`config.mk`:
```
export PLATFORM = asap7
export DESIGN_NAME = writeback_assembler
export DESIGN_NICKNAME = d
export VERILOG_FILES = /design/src/rtl/wb_pkg.sv /design/src/rtl/writeback_assembler_vector_beat_buffer.sv /design/src/rtl/writeback_assembler.sv
export SDC_FILE = /design/constraint.sdc
export NUM_CORES = 1
export LEC_CHECK = 0
export BUFFER_PORTS_ARGS = -buffer_cell BUFx2_ASAP7_75t_R
export CORE_MARGIN = 1.5
export CORE_UTILIZATION = 45
export CORNER = TC
export DETAILED_ROUTE_END_ITERATION = 10
export PLACE_DENSITY_LB_ADDON = 0.1
export SLEW_MARGIN = 20
export SYNTH_ARGS = -nofsm -noshare
export SYNTH_HDL_FRONTEND = slang
export SYNTH_SLANG_ARGS = --single-unit
export TNS_END_PERCENT = 30
```
`constraint.sdc`:
```
# times in ps, capacitances in fF
create_clock -name clk -period 850 [get_ports clk]
set_clock_uncertainty 20 [all_clocks]
set_input_delay 127.5 -clock clk [delete_from_list [all_inputs] [get_ports clk]]
set_output_delay 127.5 -clock clk [all_outputs]
set_load 0.5 [all_outputs]
```
`src/rtl/wb_pkg.sv`:
```
// wb_pkg: shared state encoding and sizing helpers for the writeback assembler
package wb_pkg;
  typedef enum logic {IDLE, COLLECT} state_t;
  localparam int DEF_N = 32;
  localparam int DEF_V = 256;
  localparam int BEATS = DEF_V / DEF_N;
  localparam int CNT_W = $clog2(BEATS);
  function automatic int cnt_width(input int beats);
    return beats > 1 ? $clog2(beats) : 1;
  endfunction
endpackage

```
`src/rtl/writeback_assembler_vector_beat_buffer.sv`:
```
// vector_beat_buffer: lane-indexed assembly register for vector-load beats
module vector_beat_buffer #(
  parameter int N  = 32,
  parameter int V  = 256,
  parameter int CW = 3
) (
  input  logic          clk,
  input  logic          rst,
  input  logic          clr_i,
  input  logic          we_i,
  input  logic [CW-1:0] idx_i,
  input  logic [N-1:0]  din_i,
  output logic [V-1:0]  merged_o
);
  logic [V-1:0] vec_q;
  // merged_o is the buffer with the incoming beat already in place, so the final beat commits without an extra cycle
  always_comb begin
    merged_o = vec_q;
    merged_o[idx_i*N +: N] = din_i;
  end
  always_ff @(posedge clk or negedge rst) begin
    if (!rst) vec_q <= '0;
    else if (clr_i) vec_q <= '0;
    else if (we_i) vec_q <= merged_o;
  end
endmodule

```
`src/rtl/writeback_assembler.sv`:
```
// writeback_assembler: registers scalar/vector results and assembles vector loads from N-bit beats
module writeback_assembler
  import wb_pkg::*;
#(
  parameter int N = DEF_N,
  parameter int V = DEF_V,
  parameter int R = 5
) (
  input  logic         clk,
  input  logic         rst,
  input  logic         RegWriteM,
  input  logic         RegWriteVM,
  input  logic         MemtoRegM,
  input  logic [R-1:0] WA3M,
  input  logic [N-1:0] ALUOutM,
  input  logic [V-1:0] ALUOutVM,
  input  logic [N-1:0] ReadDataM,
  input  logic         VecLoadM,
  input  logic         BeatValidM,
  output logic         RegWriteW,
  output logic [R-1:0] WA3W,
  output logic [N-1:0] ResultW,
  output logic         RegWriteVW,
  output logic [V-1:0] ResultVW,
  output logic         StallW
);
  localparam int BT = V / N;
  localparam int CW = cnt_width(BT);
  state_t        state_q;
  logic [CW-1:0] cnt_q;
  logic [R-1:0]  dst_q;
  logic [V-1:0]  merged;
  logic          last;
  assign StallW = state_q == COLLECT;
  assign last = cnt_q == CW'(BT - 1);
  vector_beat_buffer #(.N(N), .V(V), .CW(CW)) u_buf (
    .clk      (clk),
    .rst      (rst),
    .clr_i    (state_q == IDLE && VecLoadM),
    .we_i     (state_q == COLLECT && BeatValidM),
    .idx_i    (cnt_q),
    .din_i    (ReadDataM),
    .merged_o (merged)
  );
  always_ff @(posedge clk or negedge rst) begin
    if (!rst) begin
      state_q    <= IDLE;
      cnt_q      <= '0;
      dst_q      <= '0;
      RegWriteW  <= 1'b0;
      RegWriteVW <= 1'b0;
      WA3W       <= '0;
      ResultW    <= '0;
      ResultVW   <= '0;
    end else if (state_q == IDLE) begin
      RegWriteW  <= RegWriteM;
      ResultW    <= MemtoRegM ? ReadDataM : ALUOutM;
      RegWriteVW <= RegWriteVM & ~VecLoadM;
      ResultVW   <= ALUOutVM;
      WA3W       <= WA3M;
      if (VecLoadM) begin
        dst_q   <= WA3M;
        cnt_q   <= '0;
        state_q <= COLLECT;
      end
    end else begin
      RegWriteW  <= 1'b0;
      RegWriteVW <= 1'b0;
      if (BeatValidM) begin
        cnt_q <= last ? '0 : cnt_q + 1'b1;
        if (last) begin
          RegWriteVW <= 1'b1;
          ResultVW   <= merged;
          WA3W       <= dst_q;
          state_q    <= IDLE;
        end
      end
    end
  end
endmodule

```
======== Word level (Yosys, flattened, before mapping) ========
Cells that the tools add are included.
word-level totals
  bits of input ports ..................... 332
  word-level logic and storage cells ...... 48
  register bits after elaboration ......... 560
  output and inout port bits .............. 296
cells by class
  muxes and demuxes ....................... 22
  eq/ne operators ......................... 3
  add/subtract/negate cells ............... 2
  shift operators ......................... 2
  bitwise logic cells ..................... 3
  reduce and logical (&&, ||, !) cells .... 7
operators with widths
  operator                                                 count
  2-to-1 mux 256 bit                                       5
  bitwise mux 256 bit                                      1
  variable shift 32 x 34 -> 256 bit, first input constant  1
  variable part select 32 x 34 -> 256 bit                  1
  negation 8 -> 34 bit                                     1
  2-to-1 mux 32 bit                                        1
  2-to-1 mux 5 bit                                         3
  2-to-1 mux 3 bit                                         4
  2-to-1 mux 1 bit                                         8
  AND reduction 2 bit                                      3
  nonzero test 2 bit                                       2
  adder 3 x 1 -> 3 bit, second input constant              1
  == test 3 bit, second input constant                     1
  logical AND 1 bit                                        2
  != test 2 x 1 -> 1 bit, second input constant            1
  != test 2 bit, second input constant                     1
  inverter 1 bit                                           2
  bitwise AND 1 bit                                        1

======== Logic depth before layout (Yosys ltp) ========
  word-level depth ........................ 6
  mapped depth ............................ 7
  gate-level depth less buffers ........... 4

======== By module ========
A second synthesis with hierarchy kept.
unflattened totals
  cell total of the unflattened synthesis .. 3462
  area, all modules ....................... 466.268 um2
by module, submodules not included
  module               cells each  times used  area each (um2)  seq. area each (um2)
  writeback_assembler  1937        1           249.231          115.240
  vector_beat_buffer   1525        1           217.038          97.044

======== Least setup slack after synthesis ========
No wires, ideal clock.
  path kind ............................... input port to flip-flop
  from .................................... input VecLoadM
  to ...................................... register u_buf.vec_q[194]
  cell stages on the path ................. 6
  slack ................................... 507.4 ps
  data arrival time ....................... 301.1 ps
  setup time .............................. 21.5 ps
  required time ........................... 808.5 ps
  cell sequence ........................... BUFx3 -> NAND2x1 -> OA21x2 -> AO21x1 -> BUFx6f -> AO32x1
on the way
  longest elaborated chain between the ends .. 2
  elaborated cells on any way between the ends .. 3
  classes of those cells .................. 1 x mux; 2 x reduce/logical
ends and longest elaborated chain
  item                                                             RTL line                                      text
  start: declaration                                               writeback_assembler.sv:18                     input logic VecLoadM,
  logical AND 1 bit *                                              writeback_assembler.sv:39                     .clr_i (state_q == IDLE && VecLoadM),
  2-to-1 mux 256 bit / nonzero test 2 bit (equally long branches)  -
  end signal: assignment                                           writeback_assembler_vector_beat_buffer.sv:24  else if (we_i) vec_q <= merged_o;
  end: declaration                                                 writeback_assembler_vector_beat_buffer.sv:15  logic [V-1:0] vec_q;
Every way passes the cells marked *; elsewhere a longest branch is shown, timed or not.
A chain may end at the register's enable or synchronous reset.

======== Worst setup path after layout ========
  from .................................... register state_q, in the netlist StallW
  to ...................................... register ResultVW[122]
on the way
  longest elaborated chain between the ends .. 2
  elaborated cells on any way between the ends .. 4
  classes of those cells .................. 2 x eq/ne; 1 x mux; 1 x reduce/logical
ends and longest elaborated chain
  item                                                                             RTL line                   text
  start: declaration                                                               writeback_assembler.sv:29  state_t state_q;
  start signal: assignment                                                         writeback_assembler.sv:47  state_q <= IDLE;
  start signal: assignment                                                         writeback_assembler.sv:64  state_q <= COLLECT;
  start signal: assignment                                                         writeback_assembler.sv:75  state_q <= IDLE;
  != test 2 x 1 -> 1 bit (no source line) / != test 2 bit (equally long branches)  -
  AND reduction 2 bit (no source line)                                             -
  end signal: assignment                                                           writeback_assembler.sv:59  ResultVW <= ALUOutVM;
  end signal: assignment                                                           writeback_assembler.sv:73  ResultVW <= merged;
  end: declaration                                                                 writeback_assembler.sv:24  output logic [V-1:0] ResultVW,
Several ways; a longest one is shown, not always the timed one.

==> results.sh <==
export IMPL_vias_per_cell=8.030
export IMPL_final_layout_size_suffix_gt1_share_pct=27.18
export IMPL_ant_nets=0
export IMPL_crit_path_start_kind="flip-flop"
export IMPL_fin_ws_ps=285.4
export IMPL_final_nets=3428
export IMPL_endpoint_kind="flip-flop"
export IMPL_final_common_cell="BUFx2"
export IMPL_clk_pin_slew_ps=17
export IMPL_fillers=3810
export IMPL_dr_first_iter_drc_count=1022
export IMPL_syn_inst=2107
export IMPL_hold_path_class="in2async"
export IMPL_p_per_area_nw_per_um2=6954
export IMPL_clock_root_buffer="BUFx8"
export IMPL_r2r_start="StallW"
export IMPL_path_max_fanout=82
export IMPL_place_ws_ps=319.7
export IMPL_instances_no_fill=3367
export IMPL_dp_cells=3307
export IMPL_hold_ws_ps=4.655
export IMPL_grt_pass1_wl_um=15260
export IMPL_synth_top_area_share_pct=59.87
export IMPL_track_usage_pct=13.47
export IMPL_wl_m3_um=4878
export IMPL_stdcell_area_um2=410.4
export IMPL_overflow=0
export IMPL_portBuffers=627
export IMPL_grt_max_degree=174
export IMPL_clock_path_buffers=3
export IMPL_relSlewSlack_pct=23.23
export IMPL_worst_ep_required_time_ps=911
export IMPL_cts_hold_buf=0
export IMPL_setup_viol=0
export IMPL_p_switching_uw=967.2
export IMPL_combPwrFrac_pct=40.2
export IMPL_synth_top_cell_by_area="DFFASRHQNx1"
export IMPL_numClockSinks=528
export IMPL_rsz0062_at_grt="false"
export IMPL_power_switching_share_pct=33.89
export IMPL_worst_pin_slew_ps=245.7
export IMPL_yosys_warnings=1
export IMPL_seq_power_share_pct=41.2
export IMPL_globalplace_congestion=0.5826
export IMPL_outcome="finished clean"
export IMPL_critical_path_class="reg2reg"
export IMPL_wl_um=10840
export IMPL_ys_ff_latch=528
export IMPL_dpl_hpwl_um=7346
export IMPL_m4_length_um=1894
export IMPL_synth_seq_area_share_pct=59.87
export IMPL_cap_violations=0
export IMPL_synthToLayoutAreaGrowth_pct=22.77
export IMPL_drcViolationCount=0
export IMPL_antenna_cells=0
export IMPL_rows=100
export IMPL_cts_buffers=29
export IMPL_drtPass1Iterations=4
export IMPL_fmaxAchievable_mhz=1771
export IMPL_dieArea_um2=915.4
export IMPL_synthTopCellsByArea="DFFASRHQNx1 (60%), AO32x1 (13%), INVx1 (7.3%)"
export IMPL_grt_pass1_vias=22800
export IMPL_crit_arrival_ps=625
export IMPL_layout_min_cycle_time_ps=564.6
export IMPL_cp_startpoint="StallW"
export IMPL_ys_types=24
export IMPL_cts_tree="built"
export IMPL_start_util_pct=45.49
export IMPL_finalHoldViolations=0
export IMPL_m2_length_um=3405
export IMPL_vias=27040
export IMPL_clockPowerShare_pct=18.6
export IMPL_ir_drop_mv=4.573
export IMPL_cts_resized=0
export IMPL_netlist_area_um2=334.3
export IMPL_final_cell_mix="BUFx2 (629), INVx1 (561), DFFASRHQNx1 (528), TIEHIx1 (528), AO32x1 (384)"
export IMPL_die_x_um=30.26
export IMPL_core_area_um2=734.8
export IMPL_fin_setup_tns_ps=0
export IMPL_clk_latency_ps=102
export IMPL_p_int_uw=1887
export IMPL_avgSynthCellArea_um2=0.1587
export IMPL_postPlaceCellArea_um2=394.6
export IMPL_fin_crit_sh_pct=66.43
export IMPL_finalMaxSlewViolations=0
export IMPL_h_tree_depth=1
export IMPL_io_pins=628
export IMPL_leakagePower_uw=0.2512
export IMPL_die_h_um=30.26
export IMPL_avgRoutedWirePerCell_um=3.220
export IMPL_postCtsSetupBuffers=0
## sequential cells by signal, indices dropped and copies added, names as in the netlist
name / count
WA3W: 5
RegWriteVW: 1
dst_q: 5
ResultVW: 256
RegWriteW: 1
cnt_q: 3
u_buf.vec_q: 224
ResultW: 32
StallW: 1
## metal layers
layer  vias up  share of wire, %  GRT usage [%]
M7           -                 0              0
M6           0             0.018              0
M5           6               6.1          4.910
M4         427                17          5.195
M3        2943                45          25.08
M2       14800                31          31.84
M1        8859                 -              -
## critical path, cell delays in order (launching register included)
cell and delay [ps]:
DFFASRHQNx1 68, INVx2 14, BUFx3 73, OA21x2 122, BUFx10 63, BUFx24 46, AO222x2 54
## path summary, 6_finish.rpt
kind	end	slack [ps]	cells after the start
worst min-delay path	ResultVW[198]	5	1
worst max register to register	ResultVW[122]	285	6
max in group asynchronous	ResultVW[169]	564	3
min in group clk	RegWriteW	22	2
worst max-delay path	ResultVW[122]	285	6
worst min register to register	ResultW[22]	36	1
## synthesized netlist by cell type (all sizes together)
master	count
AND2	4
AND3	14
AND4	1
AND5	1
AO21	176
AO222	101
AO32	384
AOI21	33
BUF	223
DFFASRHQN	528
INV	563
NAND2	35
NOR2	1
OA21	2
OA211	32
OAI21	1
OR2	1
OR3	6
TIEHI	1
## cell type report
class,count,area (um^2),share of cell area [%]
clock buffer,41,10.75,2.618
clock inverter,10,1.166,0.2842
inverter,563,24.65,6.007
multi-input combinational,792,91.31,22.25
sequential,528,200.2,48.77
tap,251,7.319,1.783
tie,528,23.09,5.627
timing repair buffer,654,51.96,12.66
## cell families (layout without fill, tap and decap cells)
kind of cell / Yosys count / count (layout) / synth area share (%)
other cells: 1 / 528 / 0.01308
flops: 528 / 528 / 59.87
compound gates: 729 / 729 / 25.65
simple gates: 63 / 63 / 1.662
buf+inv: 786 / 1268 / 12.80
## per-stage QoR
| step | util [%] | total power (uW) |
|---|---|---|
| floorplan | - | 1955 |
| global placement | 53.69 | 2299 |
| detailed placement | 53.69 | 2315 |
| CTS | 55.32 | 2835 |
| global route | 55.85 | 2948 |
| finish | 55.85 | 2854 |
## power groups by stage
| stage | clock network (uW) | logic (uW) | registers, uW |
|---|---|---|---|
| floorplan | 0 | 778 | 1180 |
| global placement | 0 | 1110 | 1190 |
| detailed placement | 0 | 1120 | 1190 |
| CTS | 533 | 1120 | 1180 |
| global route | 553 | 1210 | 1190 |
| finish | 531 | 1150 | 1180 |
Note: power is estimated with default switching activity, not from simulation.
